This run uses the ASAP7 PDK with modified .lib files. The gates' delay, capacitance and power values were changed, so the results differ from those of the original ASAP7. The other PDK files (.lef, .gds, wire RC) are unchanged.

**config.mk**
```make
export PLATFORM = asap7
export DESIGN_NAME = mem_port_arbiter
export DESIGN_NICKNAME = d
export VERILOG_FILES = /design/src/rtl/mem_arb_pkg.sv /design/src/rtl/dm_lane_gen.sv /design/src/rtl/mem_port_arbiter.sv
export SDC_FILE = /design/constraint.sdc
export NUM_CORES = 1
export LEC_CHECK = 0
export ABC_AREA = 1
export BUFFER_PORTS_ARGS = -buffer_cell BUFx2_ASAP7_75t_R
export CELL_PAD_IN_SITES_DETAIL_PLACEMENT = 1
export CELL_PAD_IN_SITES_GLOBAL_PLACEMENT = 1
export CORE_AREA = 1 1 22.9 14.4
export CORNER = WC
export DETAILED_ROUTE_END_ITERATION = 16
export DIE_AREA = 0 0 23.9 15.4
export PLACE_DENSITY = 0.86
export SLEW_MARGIN = 5
export SYNTH_ARGS = -nofsm -noshare
export SYNTH_HDL_FRONTEND = slang
export SYNTH_HIERARCHICAL = 1
export SYNTH_MINIMUM_KEEP_SIZE = 0
export SYNTH_SLANG_ARGS = --single-unit
export WC_NLDM_LIB_FILES = /design/modified/asap7sc7p5t_AO_RVT_SS_nldm_211120.lib /design/modified/asap7sc7p5t_INVBUF_RVT_SS_nldm_220122.lib /design/modified/asap7sc7p5t_OA_RVT_SS_nldm_211120.lib /design/modified/asap7sc7p5t_SIMPLE_RVT_SS_nldm_211120.lib /design/modified/asap7sc7p5t_SEQ_RVT_SS_nldm_220123.lib
```
**constraint.sdc**
```tcl
# times in ps, capacitances in fF
create_clock -name clk -period 2210 [get_ports clk]
set_input_delay 221 -clock clk [delete_from_list [all_inputs] [get_ports clk]]
set_output_delay 221 -clock clk [all_outputs]
set_load 2 [all_outputs]
```
**src/rtl/mem_arb_pkg.sv**
```systemverilog
// mem_arb_pkg: shared state encoding, size codes and byte-enable constants for the memory port arbiter
package mem_arb_pkg;
    typedef enum logic [1:0] {IDLE, DM_ACC, IF_ACC} state_t;
    localparam logic [1:0] SZ_BYTE = 2'd0;
    localparam logic [1:0] SZ_HALF = 2'd1;
    localparam logic [1:0] SZ_WORD = 2'd2;
    localparam logic [3:0] BE_ALL = 4'b1111;
endpackage

```
**src/rtl/dm_lane_gen.sv**
```systemverilog
// dm_lane_gen: byte enables, lane-replicated store data and misalignment flag for a MEM-stage access
module dm_lane_gen
    import mem_arb_pkg::*;
(
    input  logic        i_we,
    input  logic [1:0]  i_size,
    input  logic [1:0]  i_addr_lo,
    input  logic [31:0] i_wdata,
    output logic [3:0]  o_be,
    output logic [31:0] o_wdata,
    output logic        o_misalign
);
    logic w_byte;
    logic w_half;

    // Size code 3 falls through every byte/half test and so behaves as a word
    always_comb begin
        w_byte = i_size == SZ_BYTE;
        w_half = i_size == SZ_HALF;
        o_be = !i_we ? BE_ALL : w_byte ? 4'b0001 << i_addr_lo : w_half ? (i_addr_lo[1] ? 4'b1100 : 4'b0011) : BE_ALL;
        o_wdata = w_byte ? {4{i_wdata[7:0]}} : w_half ? {2{i_wdata[15:0]}} : i_wdata;
        o_misalign = w_half ? i_addr_lo[0] : !w_byte && (i_addr_lo != 2'b00);
    end
endmodule

```
**src/rtl/mem_port_arbiter.sv**
```systemverilog
// mem_port_arbiter: shares one memory port between fetch and MEM stage, MEM first, with stalls and pipeline enable
module mem_port_arbiter
    import mem_arb_pkg::*;
#(
    parameter int ADDR_W = 32
) (
    input  logic              clk,
    input  logic              rst,
    input  logic              if_req,
    input  logic [ADDR_W-1:0] if_addr,
    output logic [31:0]       if_rdata,
    output logic              if_stall,
    input  logic              dm_req,
    input  logic              dm_we,
    input  logic [1:0]        dm_size,
    input  logic [ADDR_W-1:0] dm_addr,
    input  logic [31:0]       dm_wdata,
    output logic [31:0]       dm_rdata,
    output logic              dm_stall,
    output logic              pipe_en,
    output logic              misalign_err,
    output logic              mem_req,
    output logic              mem_we,
    output logic [3:0]        mem_be,
    output logic [ADDR_W-1:0] mem_addr,
    output logic [31:0]       mem_wdata,
    input  logic [31:0]       mem_rdata,
    input  logic              mem_ready
);
    localparam logic [ADDR_W-1:0] ALIGN_MASK = ~ADDR_W'(3);

    state_t            r_state;
    state_t            w_state_nxt;
    logic              r_dm_done;
    logic              r_if_done;
    logic              r_misalign;
    logic              r_mem_we;
    logic [3:0]        r_mem_be;
    logic [ADDR_W-1:0] r_mem_addr;
    logic [31:0]       r_mem_wdata;
    logic [31:0]       r_if_rdata;
    logic [31:0]       r_dm_rdata;
    logic              w_free;
    logic              w_dm_pend;
    logic              w_if_pend;
    logic              w_go_dm;
    logic              w_go_if;
    logic              w_mis_hit;
    logic              w_misalign;
    logic [3:0]        w_be;
    logic [31:0]       w_wdata;

    dm_lane_gen u_lane (
        .i_we       (dm_we),
        .i_size     (dm_size),
        .i_addr_lo  (dm_addr[1:0]),
        .i_wdata    (dm_wdata),
        .o_be       (w_be),
        .o_wdata    (w_wdata),
        .o_misalign (w_misalign)
    );

    assign if_stall     = if_req && !r_if_done;
    assign dm_stall     = dm_req && !r_dm_done;
    assign pipe_en      = !(if_stall || dm_stall);
    assign mem_req      = r_state != IDLE;
    assign mem_we       = r_mem_we;
    assign mem_be       = r_mem_be;
    assign mem_addr     = r_mem_addr;
    assign mem_wdata    = r_mem_wdata;
    assign if_rdata     = r_if_rdata;
    assign dm_rdata     = r_dm_rdata;
    assign misalign_err = r_misalign;

    // When the port is free, launch MEM first; a misaligned MEM access is retired without touching memory
    always_comb begin
        w_free      = (r_state == IDLE) || mem_ready;
        w_dm_pend   = dm_stall && (r_state != DM_ACC);
        w_if_pend   = if_stall && (r_state != IF_ACC);
        w_go_dm     = w_free && w_dm_pend && !w_misalign;
        w_mis_hit   = w_free && w_dm_pend && w_misalign;
        w_go_if     = w_free && w_if_pend && !w_go_dm;
        w_state_nxt = w_go_dm ? DM_ACC : w_go_if ? IF_ACC : w_free ? IDLE : r_state;
    end

    // State register and done flags; done flags hold until the pipeline advances
    always_ff @(posedge clk or posedge rst) begin
        if (rst) begin
            r_state    <= IDLE;
            r_dm_done  <= 1'b0;
            r_if_done  <= 1'b0;
            r_misalign <= 1'b0;
        end else begin
            r_state    <= w_state_nxt;
            r_misalign <= w_mis_hit;
            r_dm_done  <= !pipe_en && (r_dm_done || w_mis_hit || (r_state == DM_ACC && mem_ready));
            r_if_done  <= !pipe_en && (r_if_done || (r_state == IF_ACC && mem_ready));
        end
    end

    // Latch the launched request so the memory sees stable fields until mem_ready
    always_ff @(posedge clk or posedge rst) begin
        if (rst) begin
            r_mem_we    <= 1'b0;
            r_mem_be    <= 4'b0000;
            r_mem_addr  <= '0;
            r_mem_wdata <= '0;
        end else if (w_go_dm) begin
            r_mem_we    <= dm_we;
            r_mem_be    <= w_be;
            r_mem_addr  <= dm_addr & ALIGN_MASK;
            r_mem_wdata <= w_wdata;
        end else if (w_go_if) begin
            r_mem_we    <= 1'b0;
            r_mem_be    <= BE_ALL;
            r_mem_addr  <= if_addr & ALIGN_MASK;
            r_mem_wdata <= '0;
        end
    end

    // Capture returned words for completed loads and fetches
    always_ff @(posedge clk or posedge rst) begin
        if (rst) begin
            r_if_rdata <= '0;
            r_dm_rdata <= '0;
        end else begin
            if (mem_ready && r_state == DM_ACC && !r_mem_we) r_dm_rdata <= mem_rdata;
            if (mem_ready && r_state == IF_ACC) r_if_rdata <= mem_rdata;
        end
    end
endmodule
```
**asap7_excerpts/config.mk**
```make
# From asap7/config.mk (excerpt)
# A value set with ?= is a default, which the design's own settings replace.
export DONT_USE_CELLS          = *x1p*_ASAP7* *xp*_ASAP7*
export DONT_USE_CELLS          += SDF* ICG*
export MIN_ROUTING_LAYER       ?= M2
export MIN_CLK_ROUTING_LAYER   ?= M4
export MAX_ROUTING_LAYER       ?= M7
```
**asap7_excerpts/tech.lef**
```lef
# From asap7/lef/asap7_tech_1x_201209.lef (excerpt)
LAYER M2
  TYPE ROUTING ;
  DIRECTION HORIZONTAL ;
  WIDTH 0.018 ;
  PITCH 0.045 0.036 ;
END M2
LAYER M3
  TYPE ROUTING ;
  DIRECTION VERTICAL ;
  PITCH 0.036 ;
  WIDTH 0.018 ;
END M3
LAYER M4
  TYPE ROUTING ;
  DIRECTION HORIZONTAL ;
  PITCH 0.048 ;
  WIDTH 0.024 ;
END M4
LAYER M5
  TYPE ROUTING ;
  DIRECTION VERTICAL ;
  PITCH 0.048 ;
  WIDTH 0.024 ;
END M5
LAYER M6
  TYPE ROUTING ;
  DIRECTION HORIZONTAL ;
  PITCH 0.064 ;
  WIDTH 0.032 ;
END M6
LAYER M7
  TYPE ROUTING ;
  DIRECTION VERTICAL ;
  PITCH 0.064 ;
  WIDTH 0.032 ;
  TYPE ROUTING ;
  DIRECTION VERTICAL ;
END M7
# From asap7/lef/asap7sc7p5t_28_R_1x_220121a.lef (excerpt)
SITE asap7sc7p5t
  CLASS CORE ;
  SIZE 0.054 BY 0.270 ;
END asap7sc7p5t
```
**asap7_excerpts/setRC.tcl**
```tcl
# From asap7/setRC.tcl (excerpt)
# kohm/um and fF/um, for estimates until the routed wires are extracted.
set_layer_rc -layer M2 -resistance 4.62311E-02 -capacitance 1.84542E-01
set_layer_rc -layer M3 -resistance 3.63251E-02 -capacitance 1.53955E-01
set_layer_rc -layer M4 -resistance 2.03083E-02 -capacitance 1.89434E-01
set_layer_rc -layer M5 -resistance 1.93005E-02 -capacitance 1.71593E-01
set_layer_rc -layer M6 -resistance 1.18619E-02 -capacitance 1.76146E-01
set_layer_rc -layer M7 -resistance 1.25311E-02 -capacitance 1.47030E-01
set_wire_rc -signal -resistance 3.23151E-02 -capacitance 1.73323E-01
set_wire_rc -clock -resistance 5.13971E-02 -capacitance 1.44549E-01
```
**asap7_excerpts/modified/cells.lib**
```liberty
/* Modified .lib (not the original ASAP7 values) */
/* An excerpt, not the whole library; the values are the modified ones that the flow read. Cells:
   for some kinds of gate, the type with the most total area after synthesis of the first run. It
   also covers part of the worst setup path after layout of the first run. Some of that path's arcs
   have their delay table, with only the index points near the path's slews and loads. Further
   tables are examples, with their first few index points only. All files have the units and
   conditions of the first. Everything else is left out. */
/* /design/modified/asap7sc7p5t_AO_RVT_SS_nldm_211120.lib (modified) */
library (asap7sc7p5t_AO_RVT_SS_nldm_211120) {
  delay_model : table_lookup;
  capacitive_load_unit (1,ff);
  leakage_power_unit : "1pW";
  time_unit : "1ps";
  voltage_unit : "1V";
  input_threshold_pct_fall : 50;
  input_threshold_pct_rise : 50;
  nom_voltage : 0.63;
  output_threshold_pct_fall : 50;
  output_threshold_pct_rise : 50;
  slew_lower_threshold_pct_fall : 10;
  slew_lower_threshold_pct_rise : 10;
  slew_upper_threshold_pct_fall : 90;
  slew_upper_threshold_pct_rise : 90;
  lu_table_template (delay_template_7x7_x1) {
    variable_1 : input_net_transition;
    variable_2 : total_output_net_capacitance;
  }
  cell (AO21x1_ASAP7_75t_R) {
    area : 0.08748;
    leakage_power () {
      value : 1978.51;
    }
    pin (Y) {
      direction : output;
      function : "(A1 * A2) + (B)";
      max_capacitance : 46.08;
      timing () {
        related_pin : "A1";
        timing_sense : positive_unate;
        timing_type : combinational;
        cell_rise (delay_template_7x7_x1) {
          index_1 ("5, 10");
          index_2 ("0.72, 1.44, 2.88");
          values ( \
            "37.0409, 44.923, 59.4448", \
            "38.9364, 46.8231, 61.3428" \
          );
        }
      }
    }
    pin (A1) {
      direction : input;
      capacitance : 0.452765;
    }
    pin (A2) {
      direction : input;
      capacitance : 0.464862;
    }
    pin (B) {
      direction : input;
      capacitance : 0.465644;
    }
  }
}
/* /design/modified/asap7sc7p5t_INVBUF_RVT_SS_nldm_220122.lib (modified) */
library (asap7sc7p5t_INVBUF_RVT_SS_nldm_211120) {
  lu_table_template (delay_template_7x7_x1) {
    variable_1 : input_net_transition;
    variable_2 : total_output_net_capacitance;
  }
  power_lut_template (power_template_7x7_x1) {
    variable_1 : input_transition_time;
    variable_2 : total_output_net_capacitance;
  }
  cell (BUFx2_ASAP7_75t_R) {
    area : 0.0729;
    leakage_power () {
      value : 2413.95;
    }
    pin (Y) {
      direction : output;
      function : "A";
      max_capacitance : 92.16;
      timing () {
        related_pin : "A";
        timing_sense : positive_unate;
        timing_type : combinational;
        cell_rise (delay_template_7x7_x1) {
          index_1 ("5, 10, 20");
          index_2 ("11.52, 23.04, 46.08");
          values ( \
            "50.5012, 82.6642, 146.873", \
            "52.1569, 84.2499, 148.483", \
            "55.2711, 87.462, 151.673" \
          );
        }
      }
    }
    pin (A) {
      direction : input;
      capacitance : 0.612865;
    }
  }
  cell (INVx1_ASAP7_75t_R) {
    area : 0.04374;
    leakage_power () {
      value : 1202.17;
    }
    pin (Y) {
      direction : output;
      function : "!A";
      max_capacitance : 46.08;
      internal_power () {
        related_pin : "A";
        rise_power (power_template_7x7_x1) {
          index_1 ("5, 10");
          index_2 ("0.72, 1.44, 2.88");
          values ( \
            "0.0853318, 0.0866491, 0.0875855", \
            "0.0828925, 0.0847701, 0.085874" \
          );
        }
      }
    }
    pin (A) {
      direction : input;
      capacitance : 0.607704;
    }
  }
  cell (INVx4_ASAP7_75t_R) {
    area : 0.08748;
    pin (Y) {
      direction : output;
      function : "!A";
      max_capacitance : 184.32;
      timing () {
        related_pin : "A";
        timing_sense : negative_unate;
        timing_type : combinational;
        cell_rise (delay_template_7x7_x1) {
          index_1 ("40, 80, 160");
          index_2 ("23.04, 46.08, 92.16");
          values ( \
            "70.171, 117.901, 212.646", \
            "89.7484, 136.94, 231.217", \
            "122.252, 176.244, 270.216" \
          );
        }
      }
    }
    pin (A) {
      direction : input;
      capacitance : 2.27949;
    }
  }
}
/* /design/modified/asap7sc7p5t_OA_RVT_SS_nldm_211120.lib (modified) */
library (asap7sc7p5t_OA_RVT_SS_nldm_211120) {
  lu_table_template (delay_template_7x7_x1) {
    variable_1 : input_net_transition;
    variable_2 : total_output_net_capacitance;
  }
  cell (OAI21x1_ASAP7_75t_R) {
    area : 0.11664;
    pin (Y) {
      direction : output;
      function : "(!A1 * !A2) + (!B)";
      max_capacitance : 46.08;
      timing () {
        related_pin : "A1";
        timing_sense : negative_unate;
        timing_type : combinational;
        cell_fall (delay_template_7x7_x1) {
          index_1 ("160, 320");
          index_2 ("0.72, 1.44");
          values ( \
            "30.5216, 38.15", \
            "39.0517, 49.7749" \
          );
        }
      }
    }
    pin (A1) {
      direction : input;
      capacitance : 1.07965;
    }
    pin (A2) {
      direction : input;
      capacitance : 0.918085;
    }
    pin (B) {
      direction : input;
      capacitance : 1.22594;
    }
  }
  cell (OAI22x1_ASAP7_75t_R) {
    area : 0.1458;
    leakage_power () {
      value : 5492.82;
    }
    pin (Y) {
      direction : output;
      function : "(!A1 * !A2) + (!B1 * !B2)";
      max_capacitance : 46.08;
    }
    pin (A1) {
      direction : input;
      capacitance : 1.03569;
    }
    pin (A2) {
      direction : input;
      capacitance : 1.18103;
    }
    pin (B1) {
      direction : input;
      capacitance : 0.945183;
    }
    pin (B2) {
      direction : input;
      capacitance : 1.09039;
    }
  }
}
/* /design/modified/asap7sc7p5t_SIMPLE_RVT_SS_nldm_211120.lib (modified) */
library (asap7sc7p5t_SIMPLE_RVT_SS_nldm_211120) {
  lu_table_template (delay_template_7x7_x1) {
    variable_1 : input_net_transition;
    variable_2 : total_output_net_capacitance;
  }
  power_lut_template (power_template_7x7_x1) {
    variable_1 : input_transition_time;
    variable_2 : total_output_net_capacitance;
  }
  cell (AND2x2_ASAP7_75t_R) {
    area : 0.08748;
    leakage_power () {
      value : 5668.73;
    }
    pin (Y) {
      direction : output;
      function : "(A * B)";
      max_capacitance : 92.16;
      timing () {
        related_pin : "A";
        timing_sense : positive_unate;
        timing_type : combinational;
        cell_rise (delay_template_7x7_x1) {
          index_1 ("5, 10");
          index_2 ("1.44, 2.88");
          values ( \
            "36.2644, 43.5359", \
            "38.0919, 45.3597" \
          );
        }
      }
    }
    pin (A) {
      direction : input;
      capacitance : 0.58622;
    }
    pin (B) {
      direction : input;
      capacitance : 0.642408;
    }
  }
  cell (NAND2x1_ASAP7_75t_R) {
    area : 0.08748;
    leakage_power () {
      value : 1886.82;
    }
    pin (Y) {
      direction : output;
      function : "(!A) + (!B)";
      max_capacitance : 46.08;
      timing () {
        related_pin : "B";
        timing_sense : negative_unate;
        timing_type : combinational;
        cell_fall (delay_template_7x7_x1) {
          index_1 ("160, 320");
          index_2 ("1.44, 2.88, 5.76");
          values ( \
            "35.7499, 49.9085, 71.101", \
            "44.9492, 64.6336, 93.8937" \
          );
        }
      }
      internal_power () {
        related_pin : "B";
        rise_power (power_template_7x7_x1) {
          index_1 ("5, 10, 20");
          index_2 ("0.72, 1.44, 2.88");
          values ( \
            "0.145544, 0.150096, 0.153408", \
            "0.139566, 0.145267, 0.149215", \
            "0.134925, 0.138, 0.143755" \
          );
        }
      }
    }
    pin (A) {
      direction : input;
      capacitance : 1.23012;
    }
    pin (B) {
      direction : input;
      capacitance : 1.22951;
    }
  }
  cell (NOR2x1_ASAP7_75t_R) {
    area : 0.08748;
    leakage_power () {
      value : 2894.41;
    }
    pin (Y) {
      direction : output;
      function : "(!A * !B)";
      max_capacitance : 46.08;
    }
    pin (A) {
      direction : input;
      capacitance : 1.02482;
    }
    pin (B) {
      direction : input;
      capacitance : 1.04166;
    }
  }
  cell (NOR2x2_ASAP7_75t_R) {
    area : 0.1458;
    pin (Y) {
      direction : output;
      function : "(!A * !B)";
      max_capacitance : 92.16;
      timing () {
        related_pin : "A";
        timing_sense : negative_unate;
        timing_type : combinational;
        cell_fall (delay_template_7x7_x1) {
          index_1 ("80, 160, 320");
          index_2 ("11.52, 23.04, 46.08, 92.16");
          values ( \
            "75.9548, 108.267, 172.564, 301.628", \
            "104.706, 144.224, 209.258, 337.814", \
            "145.357, 200.387, 281.491, 410.858" \
          );
        }
      }
    }
    pin (A) {
      direction : input;
      capacitance : 1.97304;
    }
    pin (B) {
      direction : input;
      capacitance : 2.10067;
    }
  }
  cell (OR2x2_ASAP7_75t_R) {
    area : 0.08748;
    leakage_power () {
      value : 2924.78;
    }
    pin (Y) {
      direction : output;
      function : "(A) + (B)";
      max_capacitance : 92.16;
      timing () {
        related_pin : "A";
        timing_sense : positive_unate;
        timing_type : combinational;
        cell_rise (delay_template_7x7_x1) {
          index_1 ("5, 10, 20");
          index_2 ("1.44, 2.88, 5.76");
          values ( \
            "37.1066, 44.6544, 58.3153", \
            "39.7852, 47.3259, 61.0298", \
            "44.8606, 52.3818, 66.0528" \
          );
        }
      }
    }
    pin (A) {
      direction : input;
      capacitance : 0.586562;
    }
    pin (B) {
      direction : input;
      capacitance : 0.603658;
    }
  }
  cell (TIEHIx1_ASAP7_75t_R) {
    area : 0.04374;
    leakage_power () {
      value : 1.87334;
    }
    pin (H) {
      direction : output;
      function : "1";
    }
  }
}
/* /design/modified/asap7sc7p5t_SEQ_RVT_SS_nldm_220123.lib (modified) */
library (asap7sc7p5t_SEQ_RVT_SS_nldm_220123) {
  lu_table_template (delay_template_7x7) {
    variable_1 : input_net_transition;
    variable_2 : total_output_net_capacitance;
  }
  power_lut_template (passive_power_template_7x1) {
    variable_1 : input_transition_time;
  }
  cell (DFFASRHQNx1_ASAP7_75t_R) {
    area : 0.37908;
    leakage_power () {
      value : 6927.59;
    }
    pin (QN) {
      direction : output;
      function : "IQN";
      max_capacitance : 46.08;
      timing () {
        related_pin : "CLK";
        timing_sense : non_unate;
        timing_type : rising_edge;
        cell_rise (delay_template_7x7) {
          index_1 ("5, 10, 20");
          index_2 ("0.72, 1.44");
          values ( \
            "117.641, 130.325", \
            "120.515, 133.222", \
            "126.315, 139.035" \
          );
        }
      }
    }
    pin (CLK) {
      direction : input;
      capacitance : 0.520778;
      internal_power () {
        when : "(!D * !RESETN * !SETN * !QN)";
        rise_power (passive_power_template_7x1) {
          index_1 ("5, 10, 20");
          values ( \
            "0.220759, 0.219124, 0.216534" \
          );
        }
      }
    }
    pin (D) {
      direction : input;
      capacitance : 0.633373;
    }
    pin (RESETN) {
      direction : input;
      capacitance : 0.84483;
    }
    pin (SETN) {
      direction : input;
      capacitance : 1.23169;
    }
    ff (IQN,IQNN) {
      clear : "!SETN";
      clocked_on : "CLK";
      next_state : "!D";
      preset : "!RESETN";
    }
  }
}
```
(results with the modified .lib)
Word level (Yosys, flattened, before mapping)
Cells that the tools add are included.
{ "totals": {"reg_bits": 138, "latchBits": 0, "mem_bits_rw": 0, "romBits": 0, "inputBits": 136, "out_inout_bits": 138, "elab_cells": 67, "n_memories": 0} }
{ "classes": {"addsub": 0, "mul": 0, "n_div": 0, "order_cmp": 0, "n_eq_ne": 5, "shift": 1, "n_mux": 18, "bitwise": 0, "reduce_logical": 33} }
{ "op_table": {"columns": ["cell", "n"], "rows": [
  ["$mux W32", 6],
  ["$mux W4", 6],
  ["$logic_and A1 B1 Y1", 15],
  ["$logic_not A1 Y1", 7],
  ["$mux W2", 3],
  ["$reduce_bool A2 Y1", 3],
  ["$logic_or A1 B1 Y1", 5],
  ["$eq A2 B1 Y1 const B", 2],
  ["$logic_not A2 Y1", 2],
  ["$shl A1 B2 Y4 const A", 1],
  ["$mux W1", 3],
  ["$reduce_bool A3 Y1", 1],
  ["$eq A2 B2 Y1 const B", 1],
  ["$ne A2 B1 Y1 const B", 1],
  ["$ne A2 B2 Y1 const B", 1]
]} }

Logic depth before layout (Yosys ltp)
Gate-level depths: netlist of the first run.
{ "depth": {"depth_word": 10, "depth_mapped": 10, "ltp_nobuf": 7} }

Modules after synthesis
The synthesis of the first run kept the hierarchy.
{ "by_module_without_submodules": {"columns": ["module", "n_inst", "cells_per_inst", "area_each_um2", "seq_area_each_um2"], "rows": [
  ["mem_port_arbiter", 1, 763, 103.095, 51.555],
  ["dm_lane_gen", 1, 99, 10.148, 0.000]
]} }

Worst setup path after synthesis of the first run
Ideal clock, no wire load.
{ "synth_timing": {"kind": "input -> register", "from": "input dm_size[1]", "to": "register r_mem_we, in the netlist mem_we", "setup_time_ps": 66.7, "t_arrival_ps": 562.4, "required_ps": 2143.3, "setup_slack_ps": 1580.9, "stages": 9, "path_buffers": 4, "cell_sequence": "NOR2x2 -> BUFx6f -> NOR2x1 -> BUFx2 -> INVx1 -> NAND2x1 -> BUFx3 -> BUFx6f -> OAI22x1"} }
{ "synth_between": {"elab_chain_cells": 9, "elab_cells_between_ends": 11, "cone_classes": "eq/ne (1); mux (2); reduce/logical (8)"} }
{ "synth_rtl": {"columns": ["element", "line", "text"], "rows": [
  ["start: declaration", "mem_port_arbiter.sv:15", "input logic [1:0] dm_size,"],
  ["$logic_not A2 Y1", "dm_lane_gen.sv:18", "w_byte = i_size == SZ_BYTE;"],
  ["$logic_not A1 Y1", "dm_lane_gen.sv:22", "o_misalign = w_half ? i_addr_lo[0] : !w_byte && (i_addr_lo != 2'b00);"],
  ["$logic_and A1 B1 Y1", "dm_lane_gen.sv:22", null],
  ["$mux W1 *", "dm_lane_gen.sv:22", null],
  ["via w_misalign", "mem_port_arbiter.sv:49", "logic w_misalign;"],
  ["$logic_not A1 Y1 *", "mem_port_arbiter.sv:80", "w_go_dm = w_free && w_dm_pend && !w_misalign;"],
  ["$logic_and A1 B1 Y1 *", "mem_port_arbiter.sv:80", null],
  ["$logic_not A1 Y1", "mem_port_arbiter.sv:82", "w_go_if = w_free && w_if_pend && !w_go_dm;"],
  ["$logic_and A1 B1 Y1", "mem_port_arbiter.sv:82", null],
  ["$reduce_bool A2 Y1 (no line)", null, null],
  ["end signal: assignment", "mem_port_arbiter.sv:109", "r_mem_we <= dm_we;"],
  ["end: declaration", "mem_port_arbiter.sv:37", "logic r_mem_we;"]
]} }
Mark *: on every way through the listed nets, which the timed path passes. The rest lies on a longest branch.
A chain may end at the register's enable or synchronous reset.

Worst setup path in the final report of the first run
{ "layout_timing": {"from": "input dm_size[1]", "to": "register r_mem_addr[19], in the netlist mem_addr[19]"} }
{ "layout_between": {"elab_chain_cells": 9, "elab_cells_between_ends": 11, "cone_classes": "eq/ne (1); mux (2); reduce/logical (8)"} }
{ "layout_rtl": {"columns": ["element", "line", "text"], "rows": [
  ["$logic_not A2 Y1", "dm_lane_gen.sv:18", null],
  ["$logic_not A1 Y1", "dm_lane_gen.sv:22", null],
  ["$logic_and A1 B1 Y1", "dm_lane_gen.sv:22", null],
  ["$mux W1 *", "dm_lane_gen.sv:22", null],
  ["via w_misalign", "mem_port_arbiter.sv:49", null],
  ["$logic_not A1 Y1 *", "mem_port_arbiter.sv:80", null],
  ["$logic_and A1 B1 Y1 *", "mem_port_arbiter.sv:80", null],
  ["$logic_not A1 Y1", "mem_port_arbiter.sv:82", null],
  ["$logic_and A1 B1 Y1", "mem_port_arbiter.sv:82", null],
  ["$reduce_bool A2 Y1 (no line)", null, null],
  ["end signal: assignment", "mem_port_arbiter.sv:111", "r_mem_addr <= dm_addr & ALIGN_MASK;"],
  ["end signal: assignment", "mem_port_arbiter.sv:116", "r_mem_addr <= if_addr & ALIGN_MASK;"],
  ["end: declaration", "mem_port_arbiter.sv:39", "logic [ADDR_W-1:0] r_mem_addr;"]
]} }
Marks and branches as above.

Use of the excerpt's cells after synthesis of the first run
{ "synth_cells_by_type": {"columns": ["cell_type", "n", "area_um2"], "rows": [
  ["DFFASRHQNx1", 136, 51.555],
  ["NAND2x1", 156, 13.647],
  ["INVx1", 243, 10.629],
  ["OAI22x1", 63, 9.185],
  ["OAI21x1", 45, 5.249],
  ["AO21x1", 34, 2.974],
  ["AND2x2", 32, 2.799],
  ["BUFx2", 36, 2.624],
  ["NOR2x1", 17, 1.487],
  ["OR2x2", 6, 0.525],
  ["NOR2x2", 2, 0.292],
  ["TIEHIx1", 1, 0.044],
  ["other types (9)", 91, 12.233],
  ["total", 862, 113.243]
]} }

Worst setup path after layout of the first run, arc by arc
Loads are pin plus wire capacitance. Wire resistance can move a delay away from a plain table lookup.
{ "layout_launch": {"kind": "input -> register", "port_arrival_ps": 221.0} }
{ "layout_arcs": {"columns": ["cell_type", "pins", "edge_in_out", "wire_delay_in_ps", "input_transition_ps", "load_fF", "cell_delay_ps"], "rows": [
  ["BUFx2", "A to Y", "rise to rise", 0.0, 0.1, 29.46, 95.0],
  ["NOR2x2", "A to Y", "rise to fall", 10.4, 201.7, 25.26, 162.8],
  ["NOR2x1", "A to Y", "fall to rise", 0.9, 202.0, 0.88, 40.2],
  ["BUFx3", "A to Y", "rise to rise", 0.1, 55.2, 46.56, 112.9],
  ["OAI21x1", "A1 to Y", "rise to fall", 3.8, 212.9, 0.74, 33.6],
  ["BUFx3", "A to Y", "fall to fall", 0.1, 55.2, 44.45, 93.7],
  ["INVx4", "A to Y", "fall to rise", 3.4, 148.5, 42.86, 148.7],
  ["NAND2x1", "B to Y", "rise to fall", 30.9, 270.6, 1.45, 42.1],
  ["NAND2x1", "A to Y", "fall to rise", 0.2, 59.5, 0.75, 30.0]
]} }
{ "layout_path_end": {"t_arrival_ps": 1029.9, "required_ps": 2251.1, "setup_slack_ps": 1221.2} }

(results with the modified .lib)
==> out/qor.csv, run 1 <==
metric,value,unit
cts hold-fix bufs,0,
Nets,1378,
worst setup path startpoint,dm_size[1],
hold depth,1,
Vias/cell,6.33,
most frequent cells after synthesis,"243 x INVx1, 156 x NAND2x1, 136 x DFFASRHQNx1",
post-synth top area cell,DFFASRHQNx1,
worst skew pair latency,104,ps
vias in the first global route,8181,
VDD IR max,1.15,mV
Worst Hold End,dm_rdata[27]$_DFFE_PP0P_,
final hold slack,123,ps
Worst Slack Setup Final,1221,ps
Initial Utilization,39.1,%
Max-Cap Viols,0,
number of standard cells after synthesis,862,
first-pass GRT wire length,4430,um
register bit total from synthesis,136,
final setup violation count,0,
CTS buffer count,17,
Synth area leaders,"DFFASRHQNx1 46%, NAND2x1 12%, INVx1 9.4%",
CTS Buffer Depth,2,
worst relative slew slack,15.1,%
die height,15.4,um
final hold vios,0,
Leak Pwr,2300,nW
capturing point of the worst reg2reg path,mem_addr[19]$_DFFE_PP0P_,
diode count,0,
FMAX,1010,MHz
actual slew at the worst max-slew pin,272,ps
most frequent cell after synthesis,INVx1,
"Max FO, Critical Path",38,
root buffer cell,BUFx8,
crit path DAT,1030,ps
CTS tree,built,
startpoint types,input port,
HP Start,dm_rdata[27]$_DFFE_PP0P_,
synthesized cell area,113,sq um
DIE AREA,368,sq um
Worst Hold Class,flop to flop,
yosys warns,33,
final period utilization,44.7,%
Die X,23.9,um
"CTS clk-pin slew, worst paths",17,ps
Post-synth ARST share,100,%
DR DRC count,0,
sequential area share after synthesis,45.5,%
Global Route Usage Sum,9.66,%
post-route setup TNS,0,ps
H-tree depth,4,
RePlAce Congestion,0.543,
remaining antenna violation count after routing,0,
post-synthesis cell type count,21,
port buffer count,269,
Core ar.,289,sq um
top-area cell type share of the netlist area,45.5,%
status,finished clean,
GRT overflow,0,
RSZ-0062 raised after global routing,false,
final wirelength,2910,um
FP Rows,49,
PostCTS Resize Cnt,0,
R2R depth,9,
PD cells,2360,nW/um^2
CTS sink count,136,
Util after Layout,50.4,%
flop-to-flop setup slack,1325,ps
DRT Pass-1 Iters,4,
clk_skew,7.29,ps
Setup CP Type,input port to flop,
max-slew violation count,0,
syn avg cell area,0.131,sq um
overall power,0.343,mW
WP data required,2251,ps
DP HPWL,2190,um
min Tclk post-route,989,ps
area grow syn2layout,28.7,%
largest net degree at the start of global routing,70,
"Top FF cell, synth",DFFASRHQNx1,
fraction of layout cells with a size suffix above 1,29.5,%
Fill cells,2036,
pre-CTS WS,1132,ps
DR iter-0 viols,135,
RR Startpoint,r_state[1]$_DFFE_PP0P_,
postcts setup bufs,0,
IO Count,274,
WL per Instance,2.15,um
Crit. End Element,flop,
Vias,8567,
## cells by family after synthesis
group / after synthesis / synth area share (%)
AO/OA/AOI/OAI: 149 / 16.0
flip-flops: 136 / 45.5
buffers and inverters: 307 / 14.1
other: 2 / 0.0772
AND/OR/NAND/NOR: 268 / 24.3
## metrics by stage
stage	std cells	instance area, sq um
final	1353	146
after detailed placement	1321	138
after global placement	1321	138
after global routing	1353	146
after floorplan	998	119
after CTS	1353	146
## state kept, by name, summed over array words and instances (netlist names)
| register | cells |
|---|---|
| if_rdata | 32 |
| r_dm_done | 1 |
| r_if_done | 1 |
| misalign_err | 1 |
| mem_be | 4 |
| mem_we | 1 |
| mem_wdata | 32 |
| mem_addr | 30 |
| r_state | 2 |
| dm_rdata | 32 |
## area by class of cell
cell class,instances,area (sq um),share of cell area [%]
inverter,252,11.4,7.79
timing repair buffer,280,20.5,14.1
tie,138,6.04,4.14
tap,98,2.86,1.96
clock buffer,21,6.36,4.36
clock inverter,11,1.47,1.01
multi-input combinational,417,45.6,31.3
sequential,136,51.6,35.4
## layout by cell type (no fill, tap or decap), types with 16 or more instances in the layout
master       count
AO21x1          34
BUFx16f         16
AND2x2          32
OAI21x1         45
NAND2x1        156
NAND3x1         52
TIEHIx1        136
NOR2x1          17
DFFASRHQNx1    136
BUFx2          275
OAI22x1         63
INVx1          243
## power by group
| part | internal [mW] | switching, mW | leakage [nW] | total, mW |
|---|---|---|---|---|
| sequential | 0.0995 | 0.0158 | 540 | 0.116 |
| combinational | 0.0533 | 0.0979 | 1560 | 0.153 |
| clock | 0.0416 | 0.0331 | 208 | 0.0749 |
## critical path, stage by stage
cell	delay [ps]
BUFx2	95
NOR2x2	163
NOR2x1	40
BUFx3	113
OAI21x1	34
BUFx3	94
INVx4	149
NAND2x1	42
NAND2x1	30
## metal layers
metal / vias to the layer above / part of all wire (%) / global-route usage, % / routed length (um)
M7: - / 0 / 0 / 0
M4: 174 / 14 / 5.29 / 398
M1: 3176 / - / - / -
M5: 0 / 5.6 / 3.57 / 164
M3: 551 / 43 / 17.0 / 1250
M2: 4666 / 38 / 22.2 / 1090
M6: 0 / 0 / 0 / 0
## worst max-delay path by stage
| stage | to | slack [ps] | cells after the start |
|---|---|---|---|
| floorplan | dm_rdata[0]$_DFFE_PP0P_ | 940 | 1 |
| global placement | mem_addr[20]$_DFFE_PP0P_ | 1138 | 9 |
| detailed placement | mem_addr[11]$_DFFE_PP0P_ | 1132 | 9 |
| CTS | mem_addr[19]$_DFFE_PP0P_ | 1236 | 9 |
| global route | mem_addr[4]$_DFFE_PP0P_ | 1194 | 9 |
| finish | mem_addr[19]$_DFFE_PP0P_ | 1221 | 9 |
Power figures use the tool's default switching activity.
==> run 2: changes to the inputs <==
- clock period: 2210 -> 980 ps (I/O delays scaled with it)
(results with the modified .lib)
==> run 2 against run 1 <==
Net effect: cell area hardly changed; sequential share of layout area barely moved; clock skew increased by 1.4 ps.
==> out/qor.csv, run 2 (same netlist as run 1, synthesis figures left out) <==
metric,value,unit,change
DR iter-0 viols,96,,was 135
final hold vios,0,,unchanged
FMAX,1430,MHz,
crit path DAT,751,ps,was 1030 ps
Worst Hold End,mem_wdata[5]$_DFFE_PP0P_,,was dm_rdata[27]$_DFFE_PP0P_
Vias,8477,,was 8567
RSZ-0062 raised after global routing,false,,unchanged
Leak Pwr,2310,nW,was 2300 nW
RR Startpoint,r_state[0]$_DFFE_PP0P_,,was r_state[1]$_DFFE_PP0P_
WP data required,1033,ps,was 2251 ps
min Tclk post-route,698,ps,
worst relative slew slack,20.5,%,was 15.1%
post-route setup TNS,0,ps,unchanged
CTS Buffer Depth,2,,unchanged
Global Route Usage Sum,9.51,%,was 9.66%
port buffer count,269,,unchanged
Finished Cell Area,146,sq um,about the same
WL per Instance,2.10,um,was 2.15 um
Max-Cap Viols,0,,unchanged
"CTS clk-pin slew, worst paths",17,ps,about the same
RePlAce Congestion,0.534,,was 0.543
PostCTS Resize Cnt,0,,unchanged
CTS tree,built,,unchanged
first-pass GRT wire length,4390,um,was 4430 um
final period utilization,71.2,%,
DIE AREA,368,sq um,unchanged
capturing point of the worst reg2reg path,mem_addr[10]$_DFFE_PP0P_,,was mem_addr[19]$_DFFE_PP0P_
worst skew pair latency,105,ps,was 104 ps
status,finished clean,,unchanged
Setup CP Type,flop to flop,,was input port to flop
R2R depth,8,,was 9
DRT Pass-1 Iters,3,,was 4
Slowest Stage Delay on Critical Path,179,ps,was 163 ps
CP max stage cell,DFFASRHQNx1,,was NOR2x2
Crit. End Element,flop,,unchanged
Initial Utilization,39.1,%,unchanged
most frequent cells in the layout,"275 x BUFx2, 243 x INVx1, 156 x NAND2x1",,unchanged
Worst Hold Class,input port to flop,,was flop to flop
startpoint types,flop,,was input port
"most common cell after layout, fill and taps aside",BUFx2,,unchanged
area grow syn2layout,28.7,%,about the same
PD cells,5290,nW/um^2,was 2360 nW/um^2
Core ar.,289,sq um,unchanged
largest net degree at the start of global routing,77,,was 70
hold depth,3,,was 1
postcts setup bufs,0,,unchanged
max-slew violation count,0,,unchanged
final hold slack,12.9,ps,was 123 ps
CTS sink count,136,,unchanged
H-tree depth,4,,unchanged
root buffer cell,BUFx8,,unchanged
die height,15.4,um,unchanged
remaining antenna violation count after routing,0,,unchanged
fin cells,1354,,was 1353
FP Rows,49,,unchanged
flop-to-flop setup slack,282,ps,was 1325 ps
HP Start,dm_wdata[5],,was dm_rdata[27]$_DFFE_PP0P_
critical path's most frequent cell,NAND2x1,,
Placed Cells,1322,,was 1321
vias in the first global route,8219,,was 8181
IO Count,274,,unchanged
final setup violation count,0,,unchanged
fraction of layout cells with a size suffix above 1,29.5,%,about the same
Vias/cell,6.26,,was 6.33
final wirelength,2850,um,was 2910 um
DR DRC count,0,,unchanged
actual slew at the worst max-slew pin,254,ps,was 272 ps
GRT overflow,0,,unchanged
diode count,0,,unchanged
DP HPWL,2130,um,was 2190 um
Nets,1379,,was 1378
VDD IR max,2.48,mV,was 1.15 mV
CTS buffer count,17,,unchanged
Die X,23.9,um,unchanged
Worst Slack Setup Final,282,ps,was 1221 ps
"Max FO, Critical Path",17,,was 38
clk_skew,8.68,ps,was 7.29 ps
Post-DP Area,138,sq um,about the same
cts hold-fix bufs,0,,unchanged
pre-CTS WS,287,ps,was 1132 ps
Fill cells,2054,,was 2036
CP Cell Sequence,INVx2 -> NAND2x1 -> NAND2x1 -> NOR2x2 -> BUFx2 -> NAND3x1 -> NAND2x1 -> NAND2x1,,was BUFx2 -> NOR2x2 -> NOR2x1 -> BUFx3 -> OAI21x1 -> BUFx3 -> INVx4 -> NAND2x1 -> NAND2x1
==> run 2: per-layer routing <==
metal	global-route usage [%]	part of all wire [%]	vias to the layer above	wire (um)
M7	0	0	-	0
M6	0	0	0	0
M5	3.84	5.9	2	169
M4	5.75	15	178	420
M3	16.8	43	545	1230
M2	21.0	36	4574	1030
M1	-	-	3178	-
==> run 2: through the flow <==
| step | util [%] | power, mW |
|---|---|---|
| after floorplan | - | 0.509 |
| after global placement | 47.8 | 0.601 |
| after detailed placement | 47.8 | 0.607 |
| after CTS | 50.4 | 0.778 |
| after global routing | 50.4 | 0.802 |
| final | 50.4 | 0.772 |
==> run 2: report_power, final <==
part           total (mW)  switching [mW]  internal [mW]
Clock               0.170          0.0709         0.0987
Combinational       0.341           0.220          0.120
Sequential          0.260          0.0354          0.224
==> run 2: cell type report <==
| type | count | area [sq um] | share of cell area [%] |
|---|---|---|---|
| well taps | 98 | 2.86 | 1.96 |
| clock inverters | 8 | 0.671 | 0.460 |
| flip-flops and latches | 136 | 51.6 | 35.4 |
| multi-input cells | 417 | 45.6 | 31.3 |
| inverters | 252 | 11.4 | 7.81 |
| repair buffers | 281 | 20.7 | 14.2 |
| clock buffers | 24 | 6.88 | 4.72 |
| tie cells | 138 | 6.04 | 4.14 |
==> run 2: critical path: cells and delay by family (launching register included) <==
| kind | cells | cell delay, ps |
|---|---|---|
| flops | 1 | 179 |
| buf+inv | 2 | 175 |
| simple gates | 6 | 277 |
==> run 2: worst max path at each step <==
stage	startpoint	end	slack (ps)	depth (start not counted)
6_report	r_state[0]$_DFFE_PP0P_	mem_addr[10]$_DFFE_PP0P_	282	8
5_1_grt	r_state[0]$_DFFE_PP0P_	mem_addr[27]$_DFFE_PP0P_	263	8
4_1_cts	r_state[0]$_DFFE_PP0P_	mem_addr[7]$_DFFE_PP0P_	285	8
3_5_place_dp	r_state[0]$_DFFE_PP0P_	mem_addr[10]$_DFFE_PP0P_	287	8
3_3_place_gp	dm_size[1]	mem_addr[28]$_DFFE_PP0P_	295	9
2_1_floorplan	rst	dm_rdata[0]$_DFFE_PP0P_	380	1
==> run 3: changes to the inputs <==
- ABC_AREA: 1 -> 0
- PLACE_DENSITY: 0.86 -> 0.84
- clock period: 980 -> 610 ps (I/O delays scaled with it)
(results with the modified .lib)
==> run 3 against run 2 <==
Net effect: critical endpoint is now mem_wdata[14]$_DFFE_PP0P_; critical path type unchanged; wire length rose by 7.3%; worst hold slack got worse by 9.8 ps; sequential power rose by 68%.
==> out/qor.csv, run 3 <==
metric,value,unit,change
DIE AREA,368,sq um,unchanged
DP HPWL,2090,um,was 2130 um
H-tree depth,4,,unchanged
"Top FF cell, synth",DFFASRHQNx1,,unchanged
number of standard cells after synthesis,734,,was 862
Die X,23.9,um,unchanged
Vias,8851,,was 8477
first-pass GRT wire length,4620,um,was 4390 um
DR DRC count,0,,unchanged
RePlAce Congestion,0.530,,was 0.534
"Max FO, Critical Path",37,,was 17
area grow syn2layout,38.4,%,was 28.7%
Nets,1335,,was 1379
Leak Pwr,2180,nW,was 2310 nW
"most common cell after layout, fill and taps aside",BUFx2,,unchanged
Vias/cell,6.76,,was 6.26
most frequent cell after synthesis,INVx1,,unchanged
Fill cells,2032,,was 2054
Seq pwr share,35.0,%,was 33.7%
most frequent cells in the layout,"398 x BUFx2, 148 x INVx1, 136 x DFFASRHQNx1, 136 x TIEHIx1, 78 x OA21x2",,"was 275 x BUFx2, 243 x INVx1, 156 x NAND2x1"
Reg area,51.6,sq um,unchanged
Clk pwr share,20.9,%,was 22.0%
Post-synth ARST share,100,%,unchanged
final wirelength,3050,um,was 2850 um
CTS buffer count,17,,unchanged
synthesized cell area,103,sq um,was 113 sq um
startpoint types,flop,,unchanged
max-slew violation count,0,,unchanged
Synth area leaders,"DFFASRHQNx1 50%, OA21x2 7.8%, AO32x1 7.3%",,"was DFFASRHQNx1 46%, NAND2x1 12%, INVx1 9.4%"
port buffer count,269,,unchanged
fin cells,1309,,was 1354
FMAX,1700,MHz,was 1430 MHz
"CTS clk-pin slew, worst paths",17,ps,about the same
IO Count,274,,unchanged
CTS Buffer Depth,2,,unchanged
post-synth top area cell,DFFASRHQNx1,,unchanged
syn avg cell area,0.140,sq um,was 0.131 sq um
final hold vios,0,,unchanged
Global Route Usage Sum,9.92,%,was 9.51%
WL per Instance,2.33,um,was 2.10 um
die height,15.4,um,unchanged
switching fraction of total power,39.0,%,was 42.3%
Initial Utilization,35.5,%,was 39.1%
top-area cell type share of the netlist area,50.2,%,was 45.5%
sequential area share after synthesis,50.2,%,was 45.5%
final period utilization,96.4,%,was 71.2%
final setup violation count,0,,unchanged
root buffer cell,BUFx8,,unchanged
remaining antenna violation count after routing,0,,unchanged
Crit. End Element,flop,,unchanged
Worst Hold Class,input port to flop,,unchanged
flop-to-flop setup slack,22,ps,was 282 ps
Setup CP Type,flop to flop,,unchanged
register bit total from synthesis,136,,unchanged
post-synthesis cell type count,23,,was 21
actual slew at the worst max-slew pin,219,ps,was 254 ps
Switch Pwr,0.486,mW,was 0.326 mW
CTS sink count,136,,unchanged
worst skew pair latency,104,ps,was 105 ps
clk_skew,8.04,ps,was 8.68 ps
largest net degree at the start of global routing,66,,was 77
RSZ-0062 raised after global routing,false,,unchanged
pre-CTS WS,12.7,ps,was 287 ps
VDD IR max,4.11,mV,was 2.48 mV
area occupied by multi-input gates,37.1,sq um,was 45.6 sq um
CTS tree,built,,unchanged
overall power,1.24,mW,was 0.772 mW
Core ar.,289,sq um,unchanged
GRT overflow,0,,unchanged
Max-Cap Viols,0,,unchanged
Worst Slack Setup Final,21.9,ps,was 282 ps
status,finished clean,,unchanged
worst relative slew slack,31.4,%,was 20.5%
internal power,0.756,mW,was 0.443 mW
diode count,0,,unchanged
yosys warns,33,,unchanged
most frequent cells after synthesis,"148 x INVx1, 136 x DFFASRHQNx1, 93 x BUFx2",,"was 243 x INVx1, 156 x NAND2x1, 136 x DFFASRHQNx1"
post-route setup TNS,0,ps,unchanged
PD cells,8760,nW/um^2,was 5290 nW/um^2
Logic pwr share,44.1,%,was 44.2%
vias in the first global route,8577,,was 8219
Placed Cells,1159,,was 1322
FP Rows,49,,unchanged
WP data required,658,ps,was 1033 ps
crit path DAT,636,ps,was 751 ps
min Tclk post-route,588,ps,was 698 ps
DR iter-0 viols,224,,was 96
DRT Pass-1 Iters,4,,was 3
fraction of layout cells with a size suffix above 1,48.2,%,was 29.5%
[run 3: per-stage QoR]
step	cell area, sq um	hold WS, ps	util (%)
2_1_floorplan	109	68.1	-
3_5_place_dp	126	92.0	43.5
3_3_place_gp	126	91.9	43.5
4_1_cts	141	0.0902	48.8
6_report	142	3.03	49.1
5_1_grt	142	-0.0750	49.1
[run 3: area by class of cell]
cell class / instances / area share, %
Clock buffer: 21 / 4.35
Multi-Input combinational cell: 350 / 26.1
Tie cell: 138 / 4.25
Timing Repair Buffer: 408 / 21.5
Inverter: 148 / 4.61
Clock inverter: 10 / 0.903
Sequential cell: 136 / 36.3
Tap cell: 98 / 2.01
[run 3: what timing repair did]
item | CTS | global route
hold buffers | 107 | 11
endpoints found under the setup margin | 0 | 32
setup buffers | 0 | 1
gates resized for setup | 0 | 0
hold endpoints to repair | 152 | 12
[run 3: final timing paths]
path                                         from  depth (start not counted)                        end
min in group asynchronous                     rst                          3   mem_addr[31]$_DFFE_PP0P_
max                        r_state[0]$_DFFE_PP0P_                          5  mem_wdata[14]$_DFFE_PP0P_
max in group asynchronous                     rst                          4   mem_addr[29]$_DFFE_PP0P_
min                                   dm_addr[26]                          3   mem_addr[26]$_DFFE_PP0P_
min reg2reg                   r_if_done$_DFF_PP0_                          1        r_if_done$_DFF_PP0_
max reg2reg                r_state[0]$_DFFE_PP0P_                          5  mem_wdata[14]$_DFFE_PP0P_
[run 3: logic make-up after synthesis]
kind of cell	Yosys count	share of synthesized area, %
DFF	136	50.2
and+or+nand+nor	104	9.22
other	2	0.0852
AOI/OAI and AO/OA	246	26.9
buffers and inverters	246	13.6
[run 3: layer usage]
metal / vias up / track usage [%] / wire (um)
M1: 3175 / - / -
M2: 4851 / 21.7 / 1080
M3: 640 / 19.3 / 1460
M4: 185 / 4.89 / 373
M5: 0 / 3.01 / 142
M6: 0 / 0 / 0
M7: - / 0 / 0
[run 3: critical path, cell delays in order, from the launching register on]
cell         delay [ps]
DFFASRHQNx1         165
AND2x4               66
AO21x2               79
AOI22x1              47
BUFx3                68
AO32x1               93
[run 3: power by group through the flow]
stage	clock, mW	combinational, mW	sequential, mW
CTS	0.263	0.544	0.436
floorplan	0	0.410	0.432
finish	0.260	0.548	0.436
global placement	0	0.526	0.436
detailed placement	0	0.534	0.438
global route	0.271	0.576	0.442
